[config.mk]
export PLATFORM = asap7
export DESIGN_NAME = six_bit_div_ctrl
export DESIGN_NICKNAME = d
export VERILOG_FILES = /design/src/rtl/six_bit_div_ctrl.sv
export SDC_FILE = /design/constraint.sdc
export NUM_CORES = 1
export LEC_CHECK = 0
export ABC_AREA = 1
export BUFFER_PORTS_ARGS = -buffer_cell BUFx2_ASAP7_75t_R
export CORE_ASPECT_RATIO = 1.75
export CORE_UTILIZATION = 35
export CORNER = TC
export CTS_CLUSTER_SIZE = 20
export DETAILED_ROUTE_END_ITERATION = 8
export HOLD_SLACK_MARGIN = 8.0
export SLEW_MARGIN = 20
export SYNTH_ARGS = -nofsm -noshare
export SYNTH_HDL_FRONTEND = slang
export SYNTH_SLANG_ARGS = --single-unit
[constraint.sdc]
# times in ps, capacitances in fF
create_clock -name clk -period 325 [get_ports clk]
set_input_delay 16.25 -clock clk [delete_from_list [all_inputs] [get_ports clk]]
set_output_delay 16.25 -clock clk [all_outputs]
set_load 0.5 [all_outputs]
[src/rtl/six_bit_div_ctrl.sv]
// Six-bit sequential restoring divider: one trial subtraction per cycle through a single sixbitsub.
// Define SIX_BIT_DIV_SIGNED_EN for two's-complement operands; the default build divides unsigned values.

module sixbitsub (
    input  logic [5:0] a_i,
    input  logic [5:0] b_i,
    output logic [5:0] diff_o,
    output logic       borrow_o
);
    logic [6:0] full;

    assign full     = {1'b0, a_i} - {1'b0, b_i};
    assign diff_o   = full[5:0];
    assign borrow_o = full[6];
endmodule

module six_bit_div_ctrl (
    input  logic       clk,
    input  logic       rst,
    input  logic       start,
    input  logic [5:0] dividend,
    input  logic [5:0] divisor,
    output logic       busy,
    output logic       done,
    output logic [5:0] quotient,
    output logic [5:0] remainder,
    output logic       divzero,
    output logic       overflow
);
    typedef enum logic [1:0] {IDLE, CHECK, ITER, DONE} state_t;

    state_t     state_q;
    logic [5:0] dvdRaw_q;
    logic [5:0] dvdMag_q;
    logic [5:0] dvsMag_q;
    logic       dvdNeg_q;
    logic       dvsNeg_q;
    logic [5:0] partRem_q;
    logic [5:0] quoShift_q;
    logic [2:0] count_q;
    logic [5:0] resQuo_q;
    logic [5:0] resRem_q;
    logic       resDz_q;
    logic       resOv_q;
    logic       busy_q;
    logic       done_q;
    logic [5:0] quotient_q;
    logic [5:0] remainder_q;
    logic       divzero_q;
    logic       overflow_q;

    logic [5:0] opDvdMag_d;
    logic [5:0] opDvsMag_d;
    logic       opDvdNeg_d;
    logic       opDvsNeg_d;
    logic       ovf_d;
    logic [6:0] shifted_d;
    logic [5:0] subDiff;
    logic       subBorrow;
    logic       geq_d;
    logic [5:0] newRem_d;
    logic [5:0] magQuo_d;
    logic       quoNeg_d;

`ifdef SIX_BIT_DIV_SIGNED_EN
    assign opDvdNeg_d = dividend[5];
    assign opDvsNeg_d = divisor[5];
    assign opDvdMag_d = dividend[5] ? 6'(-dividend) : dividend;
    assign opDvsMag_d = divisor[5]  ? 6'(-divisor)  : divisor;
    // Only -32 / -1 yields a positive quotient of 32, which does not fit.
    assign ovf_d      = dvdNeg_q && dvsNeg_q && (dvdMag_q == 6'd32) && (dvsMag_q == 6'd1);
`else
    assign opDvdNeg_d = 1'b0;
    assign opDvsNeg_d = 1'b0;
    assign opDvdMag_d = dividend;
    assign opDvsMag_d = divisor;
    assign ovf_d      = 1'b0;
`endif

    // The stored remainder is always below the divisor, so six bits suffice; the shifted value needs seven.
    assign shifted_d = {partRem_q, dvdMag_q[count_q]};

    sixbitsub u_sub (
        .a_i      (shifted_d[5:0]),
        .b_i      (dvsMag_q),
        .diff_o   (subDiff),
        .borrow_o (subBorrow)
    );

    assign geq_d    = shifted_d[6] | ~subBorrow;
    assign newRem_d = geq_d ? subDiff : shifted_d[5:0];
    assign magQuo_d = {quoShift_q[4:0], geq_d};
    assign quoNeg_d = dvdNeg_q ^ dvsNeg_q;

    always_ff @(posedge clk) begin
        if (rst) begin
            state_q     <= IDLE;
            dvdRaw_q    <= '0;
            dvdMag_q    <= '0;
            dvsMag_q    <= '0;
            dvdNeg_q    <= 1'b0;
            dvsNeg_q    <= 1'b0;
            partRem_q   <= '0;
            quoShift_q  <= '0;
            count_q     <= '0;
            resQuo_q    <= '0;
            resRem_q    <= '0;
            resDz_q     <= 1'b0;
            resOv_q     <= 1'b0;
            busy_q      <= 1'b0;
            done_q      <= 1'b0;
            quotient_q  <= '0;
            remainder_q <= '0;
            divzero_q   <= 1'b0;
            overflow_q  <= 1'b0;
        end else begin
            done_q <= 1'b0;
            case (state_q)
                IDLE: begin
                    if (start) begin
                        dvdRaw_q <= dividend;
                        dvdMag_q <= opDvdMag_d;
                        dvsMag_q <= opDvsMag_d;
                        dvdNeg_q <= opDvdNeg_d;
                        dvsNeg_q <= opDvsNeg_d;
                        busy_q   <= 1'b1;
                        state_q  <= CHECK;
                    end
                end
                CHECK: begin
                    if (dvsMag_q == 6'd0) begin
                        resQuo_q <= 6'h3F;
                        resRem_q <= dvdRaw_q;
                        resDz_q  <= 1'b1;
                        resOv_q  <= 1'b0;
                        state_q  <= DONE;
                    end else begin
                        partRem_q  <= '0;
                        quoShift_q <= '0;
                        count_q    <= 3'd5;
                        resDz_q    <= 1'b0;
                        state_q    <= ITER;
                    end
                end
                ITER: begin
                    partRem_q  <= newRem_d;
                    quoShift_q <= magQuo_d;
                    count_q    <= count_q - 3'd1;
                    // Sign fix-up happens on the final step so DONE only has to publish.
                    if (count_q == 3'd0) begin
                        resQuo_q <= quoNeg_d ? 6'(-magQuo_d) : magQuo_d;
                        resRem_q <= dvdNeg_q ? 6'(-newRem_d) : newRem_d;
                        resOv_q  <= ovf_d;
                        state_q  <= DONE;
                    end
                end
                DONE: begin
                    done_q      <= 1'b1;
                    busy_q      <= 1'b0;
                    quotient_q  <= resQuo_q;
                    remainder_q <= resRem_q;
                    divzero_q   <= resDz_q;
                    overflow_q  <= resOv_q;
                    state_q     <= IDLE;
                end
                default: state_q <= IDLE;
            endcase
        end
    end

    assign busy      = busy_q;
    assign done      = done_q;
    assign quotient  = quotient_q;
    assign remainder = remainder_q;
    assign divzero   = divzero_q;
    assign overflow  = overflow_q;
endmodule

After elaboration in Yosys (flattened, before gate mapping)
Index checks and enable logic that the tools add are counted.

word-level totals
  register bits = 58
  latch bits = 0
  bits in writable memories = 0
  bits in read-only memories = 0
  bits of input ports = 15
  word-level logic and storage cells = 63
  memories kept = 0

operators by class
  add/subtract/negate cells = 2
  $mul = 0
  divide/modulo/power cells = 0
  $lt $le $gt $ge = 1
  eq/ne operators = 7
  shift operators = 0
  multiplexer cells = 25
  bitwise gates (word level) = 2
  reduce and logical (&&, ||, !) cells = 10

operators by type and width
  kind                                                                    count
  6-bit 2-to-1 mux                                                        6
  6-bit one-hot mux with 2 select lines                                   3
  5-bit one-hot mux with 2 select lines                                   1
  2-bit inequality test (second input constant)                           4
  2-bit one-hot mux with 4 select lines                                   1
  2-bit AND reduction                                                     4
  1-bit 2-to-1 mux                                                        7
  6-bit by 6-bit subtractor with 7-bit output                             1
  6-bit logical NOT                                                       1
  3-bit one-hot mux with 2 select lines                                   1
  2-bit equality test (second input constant)                             2
  3-bit by 4-bit < comparator with 1-bit output (second input constant)   1
  2-bit 2-to-1 mux                                                        2
  1-bit one-hot mux with 2 select lines                                   2
  2-bit nonzero test                                                      2
  1-bit binary-select mux with 3-bit select                               1
  3-bit logical NOT                                                       1
  3-bit 2-to-1 mux                                                        1
  3-bit AND reduction                                                     1
  3-bit by 1-bit subtractor with 3-bit output (second input constant)     1
  2-bit by 1-bit equality test with 1-bit output (second input constant)  1
  2-bit logical NOT                                                       1
  1-bit inverter                                                          1
  1-bit bitwise OR                                                        1

Depth between registers and ports, before layout
Gate-level depths: netlist of the first run.

  depth in word-level cells = 8
  mapped depth = 15
  gate-level depth less buffers = 14

Hierarchy
Synthesis of the first run repeated with hierarchy kept, for this count alone.

unflattened totals
  cells, all modules = 335
  area total of the unflattened synthesis = 41.655 um^2

modules (own cells, without submodules)
  module            instances  cells an instance  area each (um^2)
  six_bit_div_ctrl  1          296                37.427
  sixbitsub         1          39                 4.228

Least setup slack after synthesis of the first run
Ideal clock, no wire load.

  path kind = reg2reg
  start = reg count_q[0]
  end = reg partRem_q[0]
  library setup time = 21.6 ps
  data arrival time = 348.6 ps
  required time = 303.4 ps
  slack = -45.2 ps
  cell stages (with the launch flop) = 16
  path buffers = 1
  period minus slack after synthesis = 370.2 ps
  cells stage by stage = DFFHQNx1 BUFx6f INVx1 NAND2x1 AOI21x1 OAI21x1 NAND3x2 FAx1 INVx1 AND3x1 AOI211x1 NAND2x2 INVx3 AOI21x1 OAI21x1 AOI21x1

between the ends
  longest elaborated chain between the ends = 7

RTL lines
  item                                         line  text
  start, declared                              40    logic [2:0] count_q;
  start signal, assigned                       148   count_q <= count_q - 3'd1;
  1-bit binary-select mux with 3-bit select *  81    assign shifted_d = {partRem_q, dvdMag_q[count_q]};
  1-bit 2-to-1 mux (implied by the code) *     81
  6-bit by 6-bit subtractor with 7-bit output  12    assign full = {1'b0, a_i} - {1'b0, b_i};
  1-bit inverter                               90    assign geq_d = shifted_d[6] | ~subBorrow;
  1-bit bitwise OR                             90
  6-bit 2-to-1 mux *                           91    assign newRem_d = geq_d ? subDiff : shifted_d[5:0];
  6-bit one-hot mux with 2 select lines *      118   case (state_q)
  end signal, assigned                         146   partRem_q <= newRem_d;
  end, declared                                38    logic [5:0] partRem_q;

Mark *: on every way between the ends. The rest lies on a longest branch, timed or not. The select of a mux whose other input is x is not followed.
A chain may end at the register's enable or synchronous reset.

Worst setup path in the final report of the first run
  start = reg count_q[0]
  end = reg partRem_q[4]

between the ends
  longest elaborated chain between the ends = 7

RTL lines
  item                                           line
  1-bit binary-select mux with 3-bit select *    81
  1-bit 2-to-1 mux (implied by the code) *       81
  6-bit by 6-bit subtractor with 7-bit output *  12
  1-bit inverter                                 90
  1-bit bitwise OR                               90
  6-bit 2-to-1 mux *                             91
  6-bit one-hot mux with 2 select lines *        118

Marked as above.

==> results of run 1 <==
[metrics by stage]
step	cells	hold slack, ps	setup TNS, ps	utilization, %	total power [mW]
floorplan	313	25.48	-400.4	-	0.4765
global placement	461	43.58	-333.1	41.62	0.5338
detailed placement	461	43.64	-378.0	41.62	0.5346
CTS	505	10.60	-431.8	45.26	0.6836
global route	507	11.86	-564.5	45.47	0.7060
finish	507	13.04	-374.8	45.47	0.6830
[routing by layer]
metal	part of all wire [%]	GRT usage (%)	vias to the layer above
M1	-	-	1201
M2	36	11.33	1502
M3	56	13.82	74
M4	4.6	1.088	20
M5	3.5	2.335	0
M6	0	0	0
M7	0	0	-
[synthesized netlist by cell type]
| library cell | number |
|---|---|
| DFFHQNx1 | 56 |
| INVx1 | 54 |
| AO21x1 | 30 |
| OA21x2 | 29 |
| AOI21x1 | 20 |
| NAND2x1 | 16 |
| OA211x2 | 16 |
| AND2x2 | 14 |
| BUFx2 | 13 |
| NOR2x1 | 13 |
| OAI21x1 | 10 |
| XOR2x2 | 7 |
| AOI221x1 | 6 |
| AND3x1 | 5 |
| OAI22x1 | 4 |
| AND4x1 | 2 |
| INVx4 | 2 |
| MAJx2 | 2 |
| NOR2x2 | 2 |
| AND2x4 | 1 |
| AOI211x1 | 1 |
| BUFx3 | 1 |
| BUFx6f | 1 |
| FAx1 | 1 |
| INVx2 | 1 |
| INVx3 | 1 |
| NAND2x2 | 1 |
| NAND3x2 | 1 |
| OR3x1 | 1 |
| OR3x2 | 1 |
| TIELOx1 | 1 |
[timing repair]
item / CTS / global route
cloned: 0 / 0
setup buffers: 2 / 2
gates resized for setup: 2 / 1
hold buffers: 34 / 0
setup endpoints to repair: 14 / 14
pin swaps: 12 / 9
endpoints found under the hold margin: 20 / 0
[worst min-delay path by stage]
stage	from	endpoint	slack (ps)	depth (start not counted)
2_1_floorplan	rst	resRem_q[0]$_SDFFE_PP0P_	25	2
3_3_place_gp	dividend[3]	dvdMag_q[3]$_SDFFE_PP0P_	44	2
3_5_place_dp	dividend[3]	dvdMag_q[3]$_SDFFE_PP0P_	44	2
4_1_cts	start	state_q[0]$_SDFFE_PP0P_	11	4
5_1_grt	start	state_q[0]$_SDFFE_PP0P_	12	4
6_report	start	state_q[0]$_SDFFE_PP0P_	13	4
[kinds of logic (layout without fill, tap and decap cells)]
family                     after synthesis  after routing
adders and majority gates                3              3
xor gates and xnor gates                 7              7
DFF                                     56             56
other                                    1              1
AOI/OAI and AO/OA                      116            116
and+or+nand+nor                         57             57
buffers and inverters                   73            163
[worst min-delay path, cell delays in order]
cell	delay, ps
BUFx2	16
OR3x1	28
AND3x1	17
OA21x2	15
[report_power, final]
part / switching, mW / total, mW / internal (mW)
clock network: 0.0741 / 0.138 / 0.0637
logic: 0.140 / 0.278 / 0.138
registers: 0.0192 / 0.267 / 0.248
[sequential cells by signal, summed over array words and instances (netlist names)]
register / cells
divzero: 1
resQuo_q: 6
quoShift_q: 5
count_q: 3
done: 1
dvsMag_q: 6
partRem_q: 6
dvdMag_q: 6
resRem_q: 6
state_q: 2
remainder: 6
busy: 1
resDz_q: 1
quotient: 6
[cell type report]
type | instances | area, um^2 | share of cell area [%]
clock buffers | 6 | 0.9477 | 1.845
clock inverters | 2 | 0.4520 | 0.8799
inverters | 58 | 2.712 | 5.280
multi-input cells | 183 | 20.05 | 39.03
flip-flops and latches | 56 | 16.33 | 31.79
well taps | 104 | 3.033 | 5.904
tie cells | 1 | 0.04374 | 0.08515
repair buffers | 97 | 7.800 | 15.19
==> flow_summary.ini, run 1 <==
[synthesis]
synth_compound_area_share_pct = 32.16
yosys-top-cells-area = DFFHQNx1 (41%), OA21x2 (7.4%), AO21x1 (6.5%)
syn-cell-area_um2 = 40.21
yosys_warnings = 1
synth-simple-area-share_pct = 13.60
syn_inst = 313
synth_nets = 329
synth.top_cell.area_share_pct = 40.61
synth_fa_ha_area_share_pct = 1.160
ys_seq_elements = 56
ys_seq_area_share_pct = 40.61
synth-xor-area-share_pct = 2.792
synth_top_area_cell = DFFHQNx1
synth.distinct_cells = 31
avgSynthCellArea_um2 = 0.1285
synth_comb_area_leader = compound AO/OA/AOI/OAI gates

[die]
io_pins = 31
num_rows = 52
die_area_um2 = 163.4
start_util_pct = 35.60
coreArea_um2 = 113.0
die_h_um = 16.18
dieWidth_um = 10.10

[setup_path]
path_delay_family = simple AND/OR/NAND/NOR gates
reg2reg_to = partRem_q[4]$_SDFFE_PP0P_
r2r_start = count_q[0]$_SDFFE_PP0P_
startpoint = count_q[0]$_SDFFE_PP0P_
cpPeakStageDelay_ps = 58
path_depth = 12
crit_fanout = 8
r2r_cells = 12
critPathArrivalTime_ps = 403
path_cells = BUFx6f, AND2x4, OR3x2, NAND3x2, FAx1, INVx1, AND3x1, AOI211x1, NAND2x2, OA21x2, OAI21x1, AOI21x1
slowest_stage = DFFHQNx1
reg2reg_slack_ps = -32
crit_path_start_kind = flip-flop
critPathCaptureType = flip-flop
crit_end = partRem_q[4]$_SDFFE_PP0P_
cp.buffers_inverters = 2
critPathKind = flip-flop to flip-flop
cp.required_ps = 371

[grt]
grt_max_degree = 23
grt_use_total_pct = 5.969
grt_overflow = 0
grt_pass1_wl_um = 1257
grt_pass1_vias = 2819

[route]
drtAntennaViolNets = 0
drt-m2-wl_um = 267
wl_m4_um = 34
vias_per_cell = 5.517
drt_iter0_drc = 52
num_vias = 2797
drtPass1Iterations = 3
wl_per_cell_um = 1.467
wl_um = 744
m3_length_um = 416
drcViolationCount = 0

[timing]
final.period_utilization_pct = 109.9
max_freq_mhz = 2801
hold_violations = 0
fin_ws_ps = -32.07
finClkSkew_ps = 5.299
setup_viol = 14
maxSlewHeadroom_pct = 63.32
fin_crit_ps = 357.1
grt_setup_unrepaired = yes
final-max-slew-violation-count = 0
worstMarginPinSlew_ps = 117.4

[clocking]
cts-buffers-inserted = 5
cts_tree = built
cts_root_buf = BUFx4
clkTransAtPathRegs_ps = 34
clock_latency_ps = 62
htree_levels = 2
clock-sinks = 56
clockBufferDepth = 2

[placement]
dp_slack_ps = -29.87
place_area_um2 = 47.02
portBuffers = 29
place.gp.congestion = 0.5383
hpwl_um = 597.6

[status]
violations = negative setup slack
status = finished, violations left

[final_layout]
layout.cell_area.non_filler_um2 = 51.37
diodes = 0
drive_above_1_share_pct = 45.91
final_common_cell = BUFx2
final_cell_mix = BUFx2 (63), DFFHQNx1 (56), INVx1 (52)
final_nets = 418
syn_to_final_growth_pct = 27.74
fill_cells = 606

[power_and_ir_drop]
worst_ir_drop_vdd_uv = 3452
leakage_nw = 46.88
power_density_nw_per_um2 = 13300

[min_path]
min_path_type = input port to flip-flop

[job]
cap_violations = 0
Note: power is estimated with default switching activity, not from simulation.
==> run 2: changes to the inputs <==
- BUFFER_PORTS_ARGS: -buffer_cell BUFx2_ASAP7_75t_R -> -buffer_cell BUFx3_ASAP7_75t_R
- CORE_UTILIZATION: 35 -> 45
- CTS_CLUSTER_SIZE: 20 -> 8
- PLACE_DENSITY: default -> 0.68
==> run 2 against run 1 <==
Effect of this change:
- the flow still finishes with violations (negative setup slack)
- first-iteration DRC count up 87%
- worst hold slack worse by 0.089 ps
- via count up 3.4%
- non-clock buffer count up 3
- combinational power up 2%
- core utilization up 13 points
- sequential share of layout area up 0.081 points
- design area down 0.26%
- clock power down 23%
- sequential cell count unchanged
- critical endpoint is now partRem_q[1]$_SDFFE_PP0P_
- highest routed layer unchanged
==> flow_summary.ini, run 2 (same netlist as run 1, synthesis figures left out) <==
[die]
coreArea_um2 = 87.86
num_rows = 46
die_area_um2 = 132.6
io_pins = 31
start_util_pct = 45.77
dieWidth_um = 9.145
die_h_um = 14.50

[clocking]
clock_latency_ps = 61
clock-sinks = 56
clkTransAtPathRegs_ps = 32
htree_levels = 2
cts-buffers-inserted = 5
cts_root_buf = BUFx4
cts_tree = built
clockBufferDepth = 2

[setup_path]
cp.required_ps = 372
crit_path_start_kind = flip-flop
critPathCaptureType = flip-flop
critPathArrivalTime_ps = 405
crit_fanout = 8
critPathKind = flip-flop to flip-flop

[min_path]
min_path_type = input port to flip-flop

[power_and_ir_drop]
leakage_nw = 47.85
p_total_mw = 0.6568
worst_ir_drop_vdd_uv = 2994
power_density_nw_per_um2 = 12820

[placement]
portBuffers = 29
hpwl_um = 555.7
place.gp.congestion = 0.5135

[timing]
hold_violations = 0
grt_setup_unrepaired = yes
final.period_utilization_pct = 110.1
fin_crit_ps = 357.8
max_freq_mhz = 2795
fin_ws_ps = -32.80
worstMarginPinSlew_ps = 116.8
finClkSkew_ps = 4.168
final-max-slew-violation-count = 0
fin_setup_tns_ps = -402.0
setup_viol = 14
maxSlewHeadroom_pct = 63.51

[grt]
grt_use_total_pct = 7.304
grt_overflow = 0
grt_max_degree = 35
grt_pass1_vias = 2876
grt_pass1_wl_um = 1253

[route]
drcViolationCount = 0
wl_per_cell_um = 1.500
vias_per_cell = 5.807
wl_um = 747
drtPass1Iterations = 3
num_vias = 2892
drtAntennaViolNets = 0
drt_iter0_drc = 97

[final_layout]
final_cell_mix = BUFx3 (60), DFFHQNx1 (56), INVx1 (52)
drive_above_1_share_pct = 46.31
final_nets = 421
diodes = 0
final_common_cell = BUFx3
syn_to_final_growth_pct = 27.41

[status]
status = finished, violations left
violations = negative setup slack

[job]
cap_violations = 0
run 2: cell types whose count changed in the layout (fill, tap and decap cells not counted), sizes merged:
cell | previous run | this run
INV | 59 | 60
BUF | 103 | 105
run 2: routing by layer:
| metal | share of wire, % | wire (um) | track usage, % |
|---|---|---|---|
| M7 | 0 | 0 | 0 |
| M5 | 3.2 | 24 | 2.797 |
| M4 | 4.0 | 30 | 1.544 |
| M2 | 36 | 270 | 13.35 |
| M3 | 56 | 421 | 17.28 |
| M6 | 0 | 0 | 0 |
run 2: report_power, final:
group	internal, mW	switching (mW)	total, mW
clock network	0.0346	0.0715	0.106
logic	0.141	0.142	0.284
registers	0.248	0.0186	0.267
total	0.424	0.232	0.657
run 2: cell type report:
class | count | area, um^2
Clock buffer | 5 | 0.5103
Clock inverter | 3 | 0.5249
Fill cell | 490 | 36.63
Inverter | 58 | 2.712
Multi-Input combinational cell | 183 | 20.05
Sequential cell | 56 | 16.33
Tap cell | 92 | 2.683
Tie cell | 1 | 0.04374
Timing Repair Buffer | 100 | 8.384
run 2: through the flow:
step	util [%]	cell area, um^2	hold slack, ps	setup WS (ps)	cells
final	58.31	51.23	12.96	-32.80	498
after global routing	58.31	51.23	12.62	-45.73	498
after CTS	57.93	50.90	8.440	-31.81	494
after detailed placement	53.44	46.95	42.30	-29.47	448
after global placement	53.44	46.95	42.19	-24.35	448
after floorplan	-	40.26	25.48	-41.21	313
run 2: critical path, stage by stage (launching register included):
cell and delay [ps]:
DFFHQNx1 59, BUFx6f 24, AND2x2 22, NOR2x1 11, OAI21x1 22, NAND3x2 16, FAx1 29, INVx1 19
AND3x1 22, AOI211x1 22, NAND2x2 23, BUFx6f 26, AOI21x1 14, OAI21x1 19, AOI21x1 15
run 2: final timing paths:
check	start	end	slack [ps]	depth (start not counted)
hold / removal	rst	done$_SDFF_PP0_	13	4
setup / recovery	count_q[0]$_SDFFE_PP0P_	partRem_q[1]$_SDFFE_PP0P_	-33	14
setup reg to reg	count_q[0]$_SDFFE_PP0P_	partRem_q[1]$_SDFFE_PP0P_	-33	14
hold reg to reg	quoShift_q[4]$_SDFFE_PP0P_	resQuo_q[5]$_SDFFE_PP0P_	58	1
run 2: what timing repair did:
action,in CTS,in global routing
hold endpoints to repair,34,1
hold buffers,36,1
endpoints found under the setup margin,14,14
setup buffers,2,3
gates resized for setup,3,0
pin swaps,11,5
==> run 3: changes to the inputs <==
- ABC_AREA: 1 -> default
- ABC_CLOCK_PERIOD_IN_PS: default -> 325
- CAP_MARGIN: default -> 20
==> run 3 against run 2 <==
Effect of this change:
- the flow still finishes with violations (negative setup slack)
- clock-buffer cell count grew 2
- sequential power shrank 3%
- critical endpoint is now resRem_q[1]$_SDFFE_PP0P_
- synthesized area grew 3.7%
- die area grew 3.0%
==> flow_summary.ini, run 3 <==
[status]
status = finished, violations left
violations = negative setup slack

[synthesis]
async_flop_share_pct = 0
synthFlopType = DFFHQNx1
syn-cell-area_um2 = 41.70
ys_seq_elements = 56
synth_top_area_cell = DFFHQNx1
yosys_warnings = 1
syn_inst = 306
synth.distinct_cells = 41
avgSynthCellArea_um2 = 0.1363
synth_nets = 322
yosysMostFrequentCell = DFFHQNx1
synth_common_cells = DFFHQNx1 (56), INVx1 (33), NAND2x1 (33), OA211x2 (31), AND2x2 (15)
synth.top_cell.area_share_pct = 39.16
ys_seq_area_share_pct = 39.16
yosys-top-cells-area = DFFHQNx1 (39%), OA211x2 (8.7%), NAND2x1 (6.9%)

[die]
start_util_pct = 46.40
io_pins = 31
coreArea_um2 = 89.87
num_rows = 46
die_h_um = 14.73
die_area_um2 = 136.7
dieWidth_um = 9.276

[clocking]
cts-buffers-inserted = 5
cts_root_buf = BUFx4
htree_levels = 2
clockBufferDepth = 2
clkTransAtPathRegs_ps = 32
clock-sinks = 56
clock_latency_ps = 60
cts_tree = built

[timing]
worstMarginPinSlew_ps = 82.90
fin_crit_ps = 393.2
max_freq_mhz = 2543
final.period_utilization_pct = 121.0
setup_viol = 14
hold_violations = 0
grt_setup_unrepaired = yes
finClkSkew_ps = 3.927
maxSlewHeadroom_pct = 74.09
final-max-slew-violation-count = 0
fin_ws_ps = -68.21

[setup_path]
crit_end = resRem_q[1]$_SDFFE_PP0P_
r2r_start = count_q[0]$_SDFFE_PP0P_
crit_path_start_kind = flip-flop
cp.required_ps = 371
crit_fanout = 7
critPathArrivalTime_ps = 439
critPathKind = flip-flop to flip-flop
r2r_cells = 12
critPathCaptureType = flip-flop
reg2reg_to = resRem_q[1]$_SDFFE_PP0P_
reg2reg_slack_ps = -68
startpoint = count_q[0]$_SDFFE_PP0P_

[job]
cap_violations = 0

[placement]
portBuffers = 29
hpwl_um = 557.6
dp_slack_ps = -72.51
place_area_um2 = 47.52
place.gp.congestion = 0.5133

[final_layout]
syn_to_final_growth_pct = 23.74
drive_above_1_share_pct = 50.39
fill_cells = 482
final_nets = 404
diodes = 0
final_cell_mix = BUFx3 (59), DFFHQNx1 (55), BUFx2 (36)
layout.cell_area.non_filler_um2 = 51.60
final_common_cell = BUFx3

[route]
wl_m4_um = 56
drt-m2-wl_um = 252
wl_um = 745
drtPass1Iterations = 4
num_vias = 2926
dr.max_layer_used = M5
m3_length_um = 419
drtAntennaViolNets = 0
drcViolationCount = 0
vias_per_cell = 6.083
wl_per_cell_um = 1.549
drt_iter0_drc = 77

[power_and_ir_drop]
worst_ir_drop_vdd_uv = 3226
leakage_nw = 48.71
power_density_nw_per_um2 = 11840

[grt]
grt_pass1_wl_um = 1249
grt_max_degree = 29
grt_pass1_vias = 2785
grt_overflow = 0
grt_use_total_pct = 7.084

[min_path]
min_path_type = input port to flip-flop
==> run 3: cell type report <==
type | count | area (um^2) | share of cell area [%]
Clock buffer | 7 | 1.021 | 1.978
Clock inverter | 1 | 0.1021 | 0.1978
Inverter | 37 | 1.706 | 3.306
Multi-Input combinational cell | 189 | 21.40 | 41.48
Sequential cell | 56 | 16.34 | 31.68
Tap cell | 92 | 2.683 | 5.199
Tie cell | 1 | 0.04374 | 0.08477
Timing Repair Buffer | 98 | 8.296 | 16.08
==> run 3: cell families after synthesis <==
kind of cell | Yosys count | synth area share [%]
other | 1 | 0.1049
buffers and inverters | 60 | 9.580
and+or+nand+nor | 81 | 18.32
DFF | 56 | 39.16
adders and majority gates | 4 | 1.434
xor gates and xnor gates | 7 | 2.692
AOI/OAI and AO/OA | 97 | 28.71
==> run 3: repair_timing <==
action                                  in CTS  in global routing
pin swaps                                    1                  6
resized for setup                            2                  2
endpoints found under the hold margin       30                  0
setup buffers                                2                  1
endpoints found under the setup margin      14                 19
gates cloned                                 0                  0
hold buffers                                35                  0
==> run 3: per-layer routing <==
metal  up-vias  global-route usage [%]
M7           -                       0
M6           0                       0
M5           0                   2.136
M4          17                   2.349
M3         100                   16.48
M2        1597                   13.03
M1        1212                       -
==> run 3: critical path, stage by stage (launching register included) <==
cell and delay [ps]:
DFFHQNx2 75, NAND2x1 12, OA211x2 35, OA21x2 26, OR2x2 25, FAx1 28
MAJx2 34, OA21x2 26, OAI21x1 17, BUFx6f 24, AO211x2 24, OA211x2 36
AOI211x1 15
==> run 3: how the worst min path moves through the flow <==
stage / slack (ps) / end / depth (start not counted) / from
after floorplan: 36 / dvdMag_q[0]$_SDFFE_PP0P_ / 1 / dividend[0]
after global placement: 51 / dvsMag_q[1]$_SDFFE_PP0P_ / 2 / divisor[1]
after detailed placement: 51 / dvdMag_q[0]$_SDFFE_PP0P_ / 2 / dividend[0]
after CTS: 11 / resRem_q[3]$_SDFFE_PP0P_ / 4 / rst
after global routing: 10 / resRem_q[3]$_SDFFE_PP0P_ / 4 / rst
final: 12 / resRem_q[3]$_SDFFE_PP0P_ / 4 / rst
==> run 3: where the power goes <==
part	switching, mW	internal, mW	total [mW]
Combinational	0.102	0.120	0.222
Clock	0.0680	0.0637	0.132
Sequential	0.0182	0.239	0.258
==> run 3: metrics by stage <==
step / power (mW) / cells / setup TNS [ps] / utilization (%) / hold slack (ps)
finish: 0.6111 / 481 / -779.4 / 57.41 / 11.54
global route: 0.6296 / 481 / -919.1 / 57.41 / 9.640
CTS: 0.6104 / 480 / -799.9 / 57.24 / 11.02
detailed placement: 0.4720 / 435 / -802.3 / 52.87 / 50.74
global placement: 0.4697 / 435 / -747.9 / 52.87 / 50.53
floorplan: 0.4312 / 306 / -745.3 / - / 35.65
